==> config.mk <==
export PLATFORM = ihp-sg13g2
export DESIGN_NAME = proc_run_ctrl
export DESIGN_NICKNAME = d
export VERILOG_FILES = /design/src/rtl/proc_tb_pkg.sv /design/src/rtl/proc_run_ctrl_sat_counter.sv /design/src/rtl/proc_run_ctrl.sv
export SDC_FILE = /design/constraint.sdc
export NUM_CORES = 1
export LEC_CHECK = 0
export BUFFER_PORTS_ARGS = -buffer_cell sg13g2_buf_2
export CAP_MARGIN = 30
export CELL_PAD_IN_SITES_DETAIL_PLACEMENT = 0
export CELL_PAD_IN_SITES_GLOBAL_PLACEMENT = 1
export CORE_MARGIN = 25
export CORE_UTILIZATION = 45
export CTS_BUF_LIST = sg13g2_buf_4
export DETAILED_ROUTE_END_ITERATION = 12
export PLACE_DENSITY_LB_ADDON = 0.25
export SYNTH_ARGS = -nofsm -noshare
export SYNTH_HDL_FRONTEND = slang
export SYNTH_SLANG_ARGS = --single-unit
==> constraint.sdc <==
create_clock -name clk -period 1.9 [get_ports clk]
set_clock_uncertainty 0.05 [all_clocks]
set_input_delay 0.38 -clock clk [delete_from_list [all_inputs] [get_ports clk]]
set_output_delay 0.38 -clock clk [all_outputs]
set_load 0.05 [all_outputs]
==> src/rtl/proc_tb_pkg.sv <==
// proc_tb_pkg
// Shared definitions for processor run/bring-up harnesses.
//   run_state_t        : run controller state encoding
//   DEFAULT_HALT_INSTR : all-ones halt encoding for a 32-bit instruction bus
package proc_tb_pkg;

  typedef enum logic [1:0] {
    IDLE      = 2'd0,
    RESET_DUT = 2'd1,
    RUN       = 2'd2,
    DONE      = 2'd3
  } run_state_t;

  localparam logic [31:0] DEFAULT_HALT_INSTR = 32'hFFFF_FFFF;

endpackage

==> src/rtl/proc_run_ctrl_sat_counter.sv <==
// sat_counter
// Loadable counter that stops at a bound instead of wrapping.
// Counts up to LIMIT, or down to 0 when DOWN is set.
// Ports:
//   clk, reset : clock, synchronous active-high reset (count -> 0)
//   load       : load load_val (has priority over en)
//   load_val   : value loaded on load
//   en         : step the counter by one towards its bound
//   count      : current value
//   at_limit   : count sits at its bound (LIMIT, or 0 when counting down)
module sat_counter #(
  parameter int unsigned WIDTH = 8,
  parameter int unsigned LIMIT = 255,
  parameter bit          DOWN  = 1'b0
) (
  input  logic             clk,
  input  logic             reset,
  input  logic             load,
  input  logic [WIDTH-1:0] load_val,
  input  logic             en,
  output logic [WIDTH-1:0] count,
  output logic             at_limit
);

  localparam logic [WIDTH-1:0] STOP = DOWN ? '0 : WIDTH'(LIMIT);

  logic [WIDTH-1:0] count_q, count_d;

  always_comb begin
    count_d = count_q;
    if (load) begin
      count_d = load_val;
    end else if (en && (count_q != STOP)) begin
      count_d = DOWN ? (count_q - WIDTH'(1)) : (count_q + WIDTH'(1));
    end
  end

  always_ff @(posedge clk) begin
    if (reset) begin
      count_q <= '0;
    end else begin
      count_q <= count_d;
    end
  end

  assign count    = count_q;
  assign at_limit = (count_q == STOP);

endmodule

==> src/rtl/proc_run_ctrl.sv <==
// proc_run_ctrl
// Run controller around the Processor: holds it in reset for RST_CYCLES after
// a start, lets it run until halt, abort or the cycle budget, then latches and
// grades its output against the expected value.
// Ports:
//   clk, reset   : clock, synchronous active-high reset
//   start        : run request, accepted in IDLE or DONE
//   abort        : end the run early (graded as timeout), RUN only
//   expected     : golden result, captured on an accepted start
//   dut_out      : processor_out
//   dut_instr    : instruction fetched by the processor
//   dut_reset    : reset to the processor (low only in RUN)
//   busy         : RESET_DUT or RUN
//   done         : DONE
//   pass/timeout : verdict, valid while done
//   result       : dut_out captured in the ending RUN cycle
//   cycle_count  : RUN cycles consumed, including the ending one
//
// state     | meaning
// ----------+-------------------------------------------------
// IDLE      | waiting for start, processor held in reset
// RESET_DUT | holding processor reset for RST_CYCLES cycles
// RUN       | processor released, counting cycles
// DONE      | run finished, verdict held, processor frozen
module proc_run_ctrl
  import proc_tb_pkg::*;
#(
  parameter int unsigned        DATA_W     = 32,
  parameter int unsigned        INSTR_W    = 32,
  parameter int unsigned        RST_CYCLES = 1,
  parameter int unsigned        MAX_CYCLES = 100,
  parameter logic [INSTR_W-1:0] HALT_INSTR = {INSTR_W{1'b1}},
  parameter int unsigned        CNT_W      = $clog2(MAX_CYCLES + 1)
) (
  input  logic               clk,
  input  logic               reset,
  input  logic               start,
  input  logic               abort,
  input  logic [DATA_W-1:0]  expected,
  input  logic [DATA_W-1:0]  dut_out,
  input  logic [INSTR_W-1:0] dut_instr,
  output logic               dut_reset,
  output logic               busy,
  output logic               done,
  output logic               pass,
  output logic               timeout,
  output logic [DATA_W-1:0]  result,
  output logic [CNT_W-1:0]   cycle_count
);

  localparam int unsigned RST_W = $clog2(RST_CYCLES + 1);

  run_state_t        state_q, state_d;
  logic              dut_reset_q, dut_reset_d;
  logic              busy_q, busy_d;
  logic              done_q, done_d;
  logic              pass_q, pass_d;
  logic              timeout_q, timeout_d;
  logic [DATA_W-1:0] result_q, result_d;
  logic [DATA_W-1:0] exp_q, exp_d;

  logic             start_acc;
  logic [RST_W-1:0] rst_cnt;
  logic             rst_zero;
  logic [CNT_W-1:0] run_cnt;
  logic             run_sat;
  logic             halt_hit, budget_hit, end_run;

  assign start_acc = start && ((state_q == IDLE) || (state_q == DONE));
  assign halt_hit  = (dut_instr == HALT_INSTR);
  // run_cnt holds cycles already completed, so the current cycle is the last
  // one of the budget when run_cnt == MAX_CYCLES-1. run_sat is a backstop.
  assign budget_hit = (run_cnt == CNT_W'(MAX_CYCLES - 1)) || run_sat;
  assign end_run    = abort || halt_hit || budget_hit;

  sat_counter #(
    .WIDTH (RST_W),
    .LIMIT (0),
    .DOWN  (1'b1)
  ) u_rst_hold (
    .clk      (clk),
    .reset    (reset),
    .load     (start_acc),
    .load_val (RST_W'(RST_CYCLES - 1)),
    .en       (state_q == RESET_DUT),
    .count    (rst_cnt),
    .at_limit (rst_zero)
  );

  sat_counter #(
    .WIDTH (CNT_W),
    .LIMIT (MAX_CYCLES),
    .DOWN  (1'b0)
  ) u_run_cnt (
    .clk      (clk),
    .reset    (reset),
    .load     (start_acc),
    .load_val ('0),
    .en       (state_q == RUN),
    .count    (run_cnt),
    .at_limit (run_sat)
  );

  always_ff @(posedge clk) begin
    if (reset) begin
      state_q     <= IDLE;
      dut_reset_q <= 1'b1;
      busy_q      <= 1'b0;
      done_q      <= 1'b0;
      pass_q      <= 1'b0;
      timeout_q   <= 1'b0;
      result_q    <= '0;
      exp_q       <= '0;
    end else begin
      state_q     <= state_d;
      dut_reset_q <= dut_reset_d;
      busy_q      <= busy_d;
      done_q      <= done_d;
      pass_q      <= pass_d;
      timeout_q   <= timeout_d;
      result_q    <= result_d;
      exp_q       <= exp_d;
    end
  end

  always_comb begin
    state_d = state_q;
    unique case (state_q)
      IDLE, DONE: if (start_acc) state_d = RESET_DUT;
      RESET_DUT:  if (rst_zero)  state_d = RUN;
      RUN:        if (end_run)   state_d = DONE;
      default:                   state_d = IDLE;
    endcase
  end

  always_comb begin
    dut_reset_d = (state_d != RUN);
    busy_d      = (state_d == RESET_DUT) || (state_d == RUN);
    done_d      = (state_d == DONE);
    pass_d      = pass_q;
    timeout_d   = timeout_q;
    result_d    = result_q;
    exp_d       = exp_q;
    if (start_acc) begin
      exp_d     = expected;
      result_d  = '0;
      pass_d    = 1'b0;
      timeout_d = 1'b0;
    end else if ((state_q == RUN) && end_run) begin
      result_d  = dut_out;
      // abort outranks halt; any other non-halt ending is the budget
      timeout_d = abort || !halt_hit;
      pass_d    = !timeout_d && (dut_out == exp_q);
    end
  end

  assign dut_reset   = dut_reset_q;
  assign busy        = busy_q;
  assign done        = done_q;
  assign pass        = pass_q;
  assign timeout     = timeout_q;
  assign result      = result_q;
  assign cycle_count = run_cnt;

endmodule

# Word level (Yosys, flattened, before mapping)
# Index checks and enable logic that the tools add are counted.
[word_totals]
ff_bits = 79
input_bits = 100
[classes]
add_sub_neg = 2
eq_ne = 12
muxes = 4
reduce_logical = 16
[ops]
columns = ["op", "n"]
rows = [
  ["equality test 32 bit", 1],
  ["equality test 32 bit (second input constant)", 1],
  ["equality test 7 bit (second input constant)", 2],
  ["equality test 2 bit (second input constant)", 4],
  ["adder 7 x 1 -> 7 bit (second input constant)", 1],
  ["inequality test 7 bit (second input constant)", 1],
  ["logical OR 1 bit", 6],
  ["two-way mux 2 bit", 3],
  ["case mux 2 bit (3 select lines)", 1],
  ["logical AND 1 bit", 5],
  ["equality test 2 x 1 -> 1 bit (second input constant)", 2],
  ["OR reduction 2 bit", 2],
  ["zero test 1 bit", 2],
  ["zero test 2 bit", 1],
  ["inequality test 2 bit (second input constant)", 1],
  ["subtractor 1 bit (second input constant)", 1],
]

# Logic depth before layout (Yosys ltp)
# Gate-level depths: netlist (run 1).
[logic_depth]
depth_word = 7
ltp_mapped = 8
mapped_depth_nobuf = 5

# Cells and area by module
# From an unflattened synthesis (run 1), not the netlist that was laid out.
[hier_totals]
hier_cells = 437
hier_area_um2 = 7364.6
[by_module_without_submodules]
columns = ["module", "n_inst", "cells_per_inst", "area_per_inst_um2", "seq_area_each_um2"]
rows = [
  ["proc_run_ctrl", 1, 383, 6542.7, 3478.2],
  ["sat_counter at u_run_cnt", 1, 47, 720.3, 342.9],
  ["sat_counter at u_rst_hold", 1, 7, 101.6, 49.0],
]

# Worst setup path after synthesis (run 1)
# Ideal clock, no wire load.
[synth_path]
kind = "input-to-reg"
startpoint = "input port dut_instr[3]"
endpoint = "register result_q[28] (netlist: result[28])"
arrival_time_ns = 1.192
slack_ns = 0.532
stages = 7
path_cell_list = "nand4_1 nor4_2 a221oi_1 buf_8 buf_16 o21ai_1 a21oi_1"
[synth_via]
elab_chain_len = 4
[synth_rtl]
columns = ["item", "line_no", "text"]
rows = [
  ["from (decl)", "proc_run_ctrl.sv:41", "input logic [INSTR_W-1:0] dut_instr,"],
  ["equality test 32 bit", "proc_run_ctrl.sv:70", "assign halt_hit = (dut_instr == HALT_INSTR);"],
  ["logical OR 1 bit (2 in series)", "proc_run_ctrl.sv:74", "assign end_run = abort || halt_hit || budget_hit;"],
  ["logical AND 1 bit", "proc_run_ctrl.sv:149", "end else if ((state_q == RUN) && end_run) begin"],
  ["to (signal assigned)", "proc_run_ctrl.sv:121", "result_q <= result_d;"],
  ["to (decl)", "proc_run_ctrl.sv:59", "logic [DATA_W-1:0] result_q, result_d;"],
]
# Every way passes these cells.
# A chain may end at the register's enable or synchronous reset.

# Worst setup path after layout (run 1)
[layout_path]
startpoint = "register state_q[1]"
endpoint = "register result_q[15] (netlist: result[15])"
[layout_via]
elab_chain_len = 4
word_cells_on_any_way = 7
[layout_rtl]
columns = ["item", "line_no", "text"]
rows = [
  ["from (decl)", "proc_run_ctrl.sv:53", "run_state_t state_q, state_d;"],
  ["from (signal assigned)", "proc_run_ctrl.sv:115", "state_q <= state_d;"],
  ["equality test 2 bit or zero test 2 bit (tied branches)", "proc_run_ctrl.sv:69", "assign start_acc = start && ((state_q == IDLE) || (state_q == DONE));"],
  ["logical OR 1 bit", "proc_run_ctrl.sv:69", ""],
  ["logical AND 1 bit", "proc_run_ctrl.sv:69", ""],
  ["OR reduction 2 bit (no source line)", "n/a", ""],
]
# Several ways; a longest one is shown, not always the timed one.

==> results.toml, run 1 <==
[timing]
rsz0062_at_grt = "no"
finalHoldViolations = 0
drv_fanout = 1
fin_hold_ws_ns = 0.214
setup_ws_ns = 0.468
tns_ns = 0
setup_violations = 0
fin_crit_sh = 0.754
worstMarginPinSlew_ns = 0.257
fmax_mhz = 698
final_max_slew_viol_count = 0
max_slew_margin = 0.897
fin_crit_ns = 1.43

[floorplan]
rows = 33
coreArea_sq_um = 15900
io_pins = 144
start_util = 0.464
taps = 0
die_h_um = 178
die_width_um = 178
dieArea_sq_um = 31700

[power]
internal-power_mw = 2.87
peakVddDrop_mv = 5.76
p_leak_nw = 445
p_per_area_nw_per_um2 = 380
comb_power_share = 0.131
switching_share = 0.196
p_switching_mw = 0.699
clkPwrFrac = 0.197
seq_power_share = 0.671

[flow_run]
drv_cap = 0

[worst_setup_path]
startpoint_type = "register"
crit_arrival_ns = 1.55
endpoint_kind = "register"
critical_path_class = "register to register"
cpMostUsedCell = "buf_1"
crit_slowest_cell = "nand3_1"
path_cells = "nand2b_1, nand3_1, nand2_2, buf_1, buf_1, a21oi_1"
crit_path_max_incr_delay_ns = 0.26
cp.required_ns = 2.01
crit_fanout = 8

[synth]
syn_area_per_cell_sq_um = 17.7
ys_types = 30
ys_warn_count = 1
netlist_area_sq_um = 7390
ys_seq_area_frac = 0.524
ys_ff_latch = 79
synthCells = 418

[layout]
fin_nets = 771
final_common_cell = "buf_2"
area_growth_pct = 27.0
n_antenna_cell = 0
nFillCells = 900
layout_common_cells = "buf_2, dfrbpq_1, tiehi"
drive_gt1_frac = 0.246

[grt]
grt_pass1_vias = 3824
grt_overflow = 0
grt_use_total = 0.0776
grt_start_max_net_pins = 17
grt_pass1_wl_um = 26700
antenna_found_initial = 0

[clock_tree]
cts_made_buffers = 17
ctsHoldBuffers = 0
postCtsSetupBuffers = 0
clock_sinks = 79
clk_latency_ns = 0.29
cts-root-buf = "buf_4"
path_clk_slew_ns = 0.04
cts_buffer_depth = 2
tritoncts = "done"
cts.repair.resized = 0
htree_levels = 4

[place]
io_buffers = 143
hpwl_um = 15200
place_congestion = 0.620
place_ws_ns = 0.204

[detailed_routing]
drc = 0
drtIter0Drc = 134
vias = 3546
routed-wl-metal4_um = 195
metal3_length_um = 8180
routed_wl_um = 18000
drt_pass1_iterations = 4
antenna_left = 0
wire_per_inst_um = 26.9
metal2Wirelength_um = 9640
via_per_inst = 5.29

[min_path]
hp-class = "primary input to register"

[run_status]
violations = "max-fanout violations"
status = "complete, but fails checks"
-- sequential cells by signal (all words and copies together), names as in the netlist --
| register | cells |
|---|---|
| done | 1 |
| exp_q | 32 |
| timeout | 1 |
| u_rst_hold.count | 1 |
| busy | 1 |
| pass | 1 |
| result | 32 |
| u_run_cnt.count | 7 |
| state_q | 2 |
| dut_reset | 1 |
-- power groups by stage --
| stage | logic, mW | registers (mW) | clock network [mW] |
|---|---|---|---|
| after CTS | 0.466 | 2.39 | 0.724 |
| after floorplan | 0.276 | 2.45 | 0 |
| final | 0.469 | 2.39 | 0.703 |
| after global placement | 0.458 | 2.42 | 0 |
| after detailed placement | 0.464 | 2.42 | 0 |
| after global routing | 0.518 | 2.40 | 0.787 |
-- cells by family after synthesis --
logic type,count (synthesis),share of synthesized area
AOI/OAI and AO/OA,104,0.129
xor gates and xnor gates,38,0.0747
and+or+nand+nor,159,0.208
DFF,79,0.524
buffers and inverters,37,0.0636
other,1,0.000983
-- per-stage QoR --
step,util,power [mW],cell area [sq um],std cells
2_1_floorplan,-,2.73,7950,496
3_3_place_gp,0.573,2.88,9130,652
3_5_place_dp,0.573,2.89,9130,652
4_1_cts,0.589,3.58,9380,670
5_1_grt,0.589,3.70,9380,670
6_report,0.589,3.57,9380,670
-- cells in the mapped netlist --
master    count  area (sq um)
nor2_1        9          65.3
a21o_1        1          12.7
nand4_1      12           131
nand2_2       1          10.9
or4_1         1          14.5
nand3b_1     35           445
nand2_1      68           494
a21oi_1      68           617
nor4_1       10           109
buf_4         1          14.5
a221oi_1      1          14.5
nor2b_1       3          27.2
xor2_1       32           464
buf_16        3           136
buf_8         5           118
nand2b_2      1          14.5
or2_1         2          18.1
buf_2         5          45.4
dfrbpq_1     79          3870
o21ai_1      34           308
nor4_2        3          65.3
nor3_1        2          18.1
buf_1        17           123
tiehi         1          7.26
xnor2_1       6          87.1
nand3_1       2          18.1
nand2b_1      3          27.2
and2_1        3          27.2
and3_1        4          50.8
inv_1         6          32.7
-- layer usage --
metal	vias to the layer above	global-route usage	share of wire
Metal4	0	0.00115	0.011
Metal3	32	0.124	0.45
Metal5	-	0	0
Metal1	1937	-	-
Metal2	1577	0.193	0.54
-- area by class of cell --
type                       instances  area, sq um  share of cell area
clock inverter                     1         5.44            0.000580
sequential                        79         3870               0.412
timing repair buffer             187         1620               0.172
tie                               79          573              0.0611
multi-input combinational        301         3040               0.324
clock buffer                      17          247              0.0263
inverter                           6         32.7             0.00348
-- path summary, 6_finish.rpt --
kind                                            start  depth (start not counted)                       to  slack, ns
worst max-delay path            state_q[1]$_SDFF_PP0_                          6  result[15]$_SDFFE_PP0P_       0.47
worst min-delay path                     expected[10]                          3   exp_q[10]$_SDFFE_PP0P_       0.21
worst max register to register  state_q[1]$_SDFF_PP0_                          6  result[15]$_SDFFE_PP0P_       0.47
worst min register to register   timeout$_SDFFE_PP0P_                          2     timeout$_SDFFE_PP0P_       0.24
-- critical path: cells and delay by family, from the launching register on --
family	cells	cell delay (ns)
AND/OR/NAND/NOR	3	0.56
buffers and inverters	2	0.39
flip-flops	1	0.24
AO/OA/AOI/OAI	1	0.07
Note: power is estimated with default switching activity, not from simulation.
==> run 2: changes to the inputs <==
--- a/config.mk
+++ b/config.mk
@@ -10,7 +10,7 @@
 export CELL_PAD_IN_SITES_DETAIL_PLACEMENT = 0
 export CELL_PAD_IN_SITES_GLOBAL_PLACEMENT = 1
 export CORE_MARGIN = 25
-export CORE_UTILIZATION = 45
+export CORE_UTILIZATION = 38
 export CTS_BUF_LIST = sg13g2_buf_4
 export DETAILED_ROUTE_END_ITERATION = 12
 export PLACE_DENSITY_LB_ADDON = 0.25
==> constraint.sdc (replaced) <==
create_clock -name clk -period 1.2 [get_ports clk]
set_clock_uncertainty 0.05 [all_clocks]
set_input_delay 0.24 -clock clk [delete_from_list [all_inputs] [get_ports clk]]
set_output_delay 0.24 -clock clk [all_outputs]
set_load 0.05 [all_outputs]
==> results.toml, run 2 (same netlist as run 1, synthesis figures left out) <==
[grt]
grtUsagemetal2 = 0.196
grt_pass1_vias = 3984
grt_start_max_net_pins = 17
use_metal3 = 0.112
antenna_found_initial = 0
grt_pass1_wl_um = 29200
grt_use_total = 0.0746
grt_overflow = 0
grt-busiest-layer = "Metal2"
grt_use_metal4 = 0

[timing]
setup_ws_ns = -0.0274
tns_ns = -0.0607
worstMarginPinSlew_ns = 0.192
max_slew_margin = 0.924
rsz0062_at_grt = "yes"
fmax_mhz = 815
setup_violations = 5
final_max_slew_viol_count = 0
drv_fanout = 1
finalHoldViolations = 0
fin_crit_ns = 1.23
fin_crit_sh = 1.02

[worst_setup_path]
critical_path_class = "register to register"
crit_fanout = 8
ff2ff_path_depth = 8
cp.required_ns = 1.32
crit_arrival_ns = 1.34
endpoint_kind = "register"
startpoint_type = "register"

[detailed_routing]
drtIter0Drc = 169
antenna_left = 0
drt_pass1_iterations = 4
drc = 0
vias = 3853
wire_per_inst_um = 26.4
routed_wl_um = 19900
via_per_inst = 5.12

[run_status]
violations = "max-fanout violations, negative setup slack"
status = "complete, but fails checks"

[floorplan]
rows = 36
taps = 0
dieArea_sq_um = 35900
start_util = 0.391
die_width_um = 189
coreArea_sq_um = 18900
die_h_um = 189
io_pins = 144

[place]
io_buffers = 143
place_congestion = 0.535
place_ws_ns = -0.265
hpwl_um = 16600
place_area_sq_um = 9700

[layout]
fin_area_sq_um = 10500
layout_common_cells = "buf_2, tiehi, buf_1"
n_antenna_cell = 0
nFillCells = 1092
fin_nets = 841
drive_gt1_frac = 0.296
final_common_cell = "buf_2"
area_growth_pct = 42.7

[clock_tree]
cts-root-buf = "buf_4"
ctsHoldBuffers = 0
tritoncts = "done"
cts_made_buffers = 17
path_clk_slew_ns = 0.05
htree_levels = 4
clock_sinks = 79
cts_buffer_depth = 2
clk_latency_ns = 0.30

[power]
totalPowerFinal_mw = 5.93
p_leak_nw = 573
peakVddDrop_mv = 7.64
p_per_area_nw_per_um2 = 563

[flow_run]
drv_cap = 0

[min_path]
hp-class = "primary input to register"
hold_depth = 3
==> run 2: changes by cell type in the layout (fill, tap and decap cells not counted), sizes merged <==
cell and change:
buf +70, inv +13
==> run 2: path summary, 6_finish.rpt <==
| kind | from | to | slack [ns] |
|---|---|---|---|
| worst min register to register | u_rst_hold.count$_SDFFE_PP0P_ | u_rst_hold.count$_SDFFE_PP0P_ | 0.24 |
| worst min-delay path | expected[12] | exp_q[12]$_SDFFE_PP0P_ | 0.06 |
| worst max register to register | u_run_cnt.count[5]$_SDFFE_PP0P_ | result[7]$_SDFFE_PP0P_ | -0.03 |
| worst max-delay path | u_run_cnt.count[5]$_SDFFE_PP0P_ | result[7]$_SDFFE_PP0P_ | -0.03 |
==> run 2: routing by layer <==
| metal | share of wire | wire, um |
|---|---|---|
| Metal5 | 0 | 0 |
| Metal4 | 0.017 | 332 |
| Metal3 | 0.40 | 8030 |
| Metal2 | 0.58 | 11500 |
==> run 2: report_power, final <==
part	total [mW]	internal [mW]	switching, mW
Combinational	0.944	0.435	0.509
Sequential	3.79	3.73	0.0563
Clock	1.20	0.552	0.648
Total	5.93	4.72	1.21
==> run 2: timing repair <==
| action | CTS | global route |
|---|---|---|
| pin swaps | 16 | 23 |
| endpoints found under the setup margin | 45 | 72 |
| gates resized for setup | 16 | 31 |
| setup buffers | 13 | 2 |
==> run 2: final cells by class <==
type / instances / area [sq um] / area share
tie cells: 79 / 573 / 0.0544
clock buffers: 17 / 247 / 0.0234
inverters: 6 / 34.5 / 0.00327
multi-input cells: 301 / 3120 / 0.296
repair buffers: 257 / 2600 / 0.247
clock inverters: 14 / 76.2 / 0.00723
flip-flops and latches: 79 / 3880 / 0.369
==> run 2: through the flow <==
stage / hold slack [ns] / utilization / std cells
2_1_floorplan: 0.219 / - / 496
3_3_place_gp: 0.228 / 0.513 / 707
3_5_place_dp: 0.231 / 0.514 / 708
4_1_cts: 0.0428 / 0.542 / 751
5_1_grt: 0.0224 / 0.558 / 753
6_report: 0.0590 / 0.558 / 753
==> run 2: critical path, stage by stage (launching register included) <==
cell and delay [ns]:
dfrbpq_2 0.20, inv_2 0.03, nor4_2 0.19, a221oi_1 0.12, buf_4 0.13, buf_8 0.10, buf_16 0.08, nand3b_1 0.11
a21oi_1 0.10
==> run 3: changes to the inputs <==
--- a/config.mk
+++ b/config.mk
@@ -10,7 +10,7 @@
 export CELL_PAD_IN_SITES_DETAIL_PLACEMENT = 0
 export CELL_PAD_IN_SITES_GLOBAL_PLACEMENT = 1
 export CORE_MARGIN = 25
-export CORE_UTILIZATION = 38
+export CORE_UTILIZATION = 29
 export CTS_BUF_LIST = sg13g2_buf_4
 export DETAILED_ROUTE_END_ITERATION = 12
 export PLACE_DENSITY_LB_ADDON = 0.25
==> results.toml, run 3 (same netlist as run 1, synthesis figures left out) <==
[worst_setup_path]
rr_endpoint = "result[22]$_SDFFE_PP0P_"
startpoint_type = "register"
cp.required_ns = 1.33
crit_fanout = 8
endpoint_kind = "register"
critical_path_class = "register to register"
ff2ff_path_depth = 9
cp-startpoint = "u_run_cnt.count[6]$_SDFFE_PP0P_"
crit_arrival_ns = 1.35
rrSetupSlack_ns = -0.02
setup.worst_path.end = "result[22]$_SDFFE_PP0P_"
r2r-start = "u_run_cnt.count[6]$_SDFFE_PP0P_"

[detailed_routing]
drc = 0
routed-wl-metal4_um = 136
via_per_inst = 5.01
maxUsedRoutingLayer = "Metal4"
wire_per_inst_um = 27.4
antenna_left = 0
drt_pass1_iterations = 4
vias = 3759
metal3_length_um = 9770
drtIter0Drc = 119
metal2Wirelength_um = 10700
routed_wl_um = 20600

[timing]
fmax_mhz = 822
drv_fanout = 1
fin_crit_ns = 1.22
fin_hold_ws_ns = 0.0486
max_slew_margin = 0.918
final_max_slew_viol_count = 0
finalHoldViolations = 0
setup_violations = 3
setup_ws_ns = -0.0171
rsz0062_at_grt = "yes"
worstMarginPinSlew_ns = 0.205
fin_crit_sh = 1.01

[min_path]
hp-class = "primary input to register"

[place]
hpwl_um = 17300
place_ws_ns = -0.338
dp_cells = 707
place_area_sq_um = 9760
place_congestion = 0.618
io_buffers = 143

[floorplan]
die_h_um = 210
taps = 0
rows = 41
start_util = 0.300
dieArea_sq_um = 43900
io_pins = 144
coreArea_sq_um = 24600
die_width_um = 210

[grt]
grt_start_max_net_pins = 17
grt_overflow = 0
grt_pass1_wl_um = 30200
antenna_found_initial = 0
grt_pass1_vias = 4105
grt_use_total = 0.0628

[clock_tree]
htree_levels = 4
cts-root-buf = "buf_4"
path_clk_slew_ns = 0.05
clk_latency_ns = 0.31
clock_sinks = 79
tritoncts = "done"
ctsHoldBuffers = 0
cts_buffer_depth = 2
cts_made_buffers = 17

[layout]
nFillCells = 1570
drive_gt1_frac = 0.304
area_growth_pct = 42.5
final_cells = 750
seq_area_sq_um = 3880
final_common_cell = "buf_2"
fin_nets = 838
n_antenna_cell = 0
fin_area_sq_um = 10500
layout_common_cells = "buf_2, tiehi, dfrbpq_1"
final_util = 0.428
multi_input_area_sq_um = 3120

[run_status]
status = "complete, but fails checks"
violations = "max-fanout violations, negative setup slack"

[power]
p_per_area_nw_per_um2 = 567
peakVddDrop_mv = 4.91
p_leak_nw = 927

[flow_run]
drv_cap = 0
==> run 3: worst min path at each step <==
stage                                  start                            end  slack, ns  cells after the start
3_5_place_dp            timeout$_SDFFE_PP0P_           timeout$_SDFFE_PP0P_       0.24                      2
3_3_place_gp            timeout$_SDFFE_PP0P_           timeout$_SDFFE_PP0P_       0.23                      2
5_1_grt                         expected[31]         exp_q[31]$_SDFFE_PP0P_      0.003                      3
6_report                        expected[12]         exp_q[12]$_SDFFE_PP0P_       0.05                      3
2_1_floorplan  u_rst_hold.count$_SDFFE_PP0P_  u_rst_hold.count$_SDFFE_PP0P_       0.22                      1
4_1_cts                          expected[8]          exp_q[8]$_SDFFE_PP0P_       0.03                      3
==> run 3: worst max-delay path: stages, from the launching register on <==
cell and delay [ns]:
dfrbpq_2 0.20, inv_4 0.03, nor4_2 0.14, buf_2 0.11, a221oi_1 0.07, buf_4 0.13
buf_16 0.09, buf_16 0.07, nand3b_1 0.12, a21oi_2 0.08
==> run 3: final cells by class <==
class	instances	area share
flip-flops and latches	79	0.369
clock inverters	14	0.00724
clock buffers	17	0.0234
tie cells	79	0.0545
multi-input cells	301	0.297
repair buffers	254	0.246
inverters	6	0.00379
==> run 3: metal layers <==
metal,track usage,vias up
Metal1,-,2092
Metal2,0.146,1645
Metal3,0.109,22
Metal4,0,0
Metal5,0,-
==> run 3: power by group <==
group	switching (mW)	internal, mW	total, mW
registers	0.0531	3.73	3.78
logic	0.516	0.463	0.979
clock network	0.657	0.551	1.21
total	1.23	4.75	5.97
==> run 3: through the flow <==
step / setup TNS, ns / total power, mW
finish: -0.0256 / 5.97
global route: -2.64 / 6.25
CTS: -0.484 / 5.98
detailed placement: -12.47 / 4.73
global placement: -10.10 / 4.72
floorplan: -0.813 / 4.32
==> run 3: repair_timing <==
item / 4_1_cts / 5_1_grt
pin swaps: 19 / 17
endpoints found under the setup margin: 56 / 75
setup buffers: 10 / 3
gates resized for setup: 17 / 27
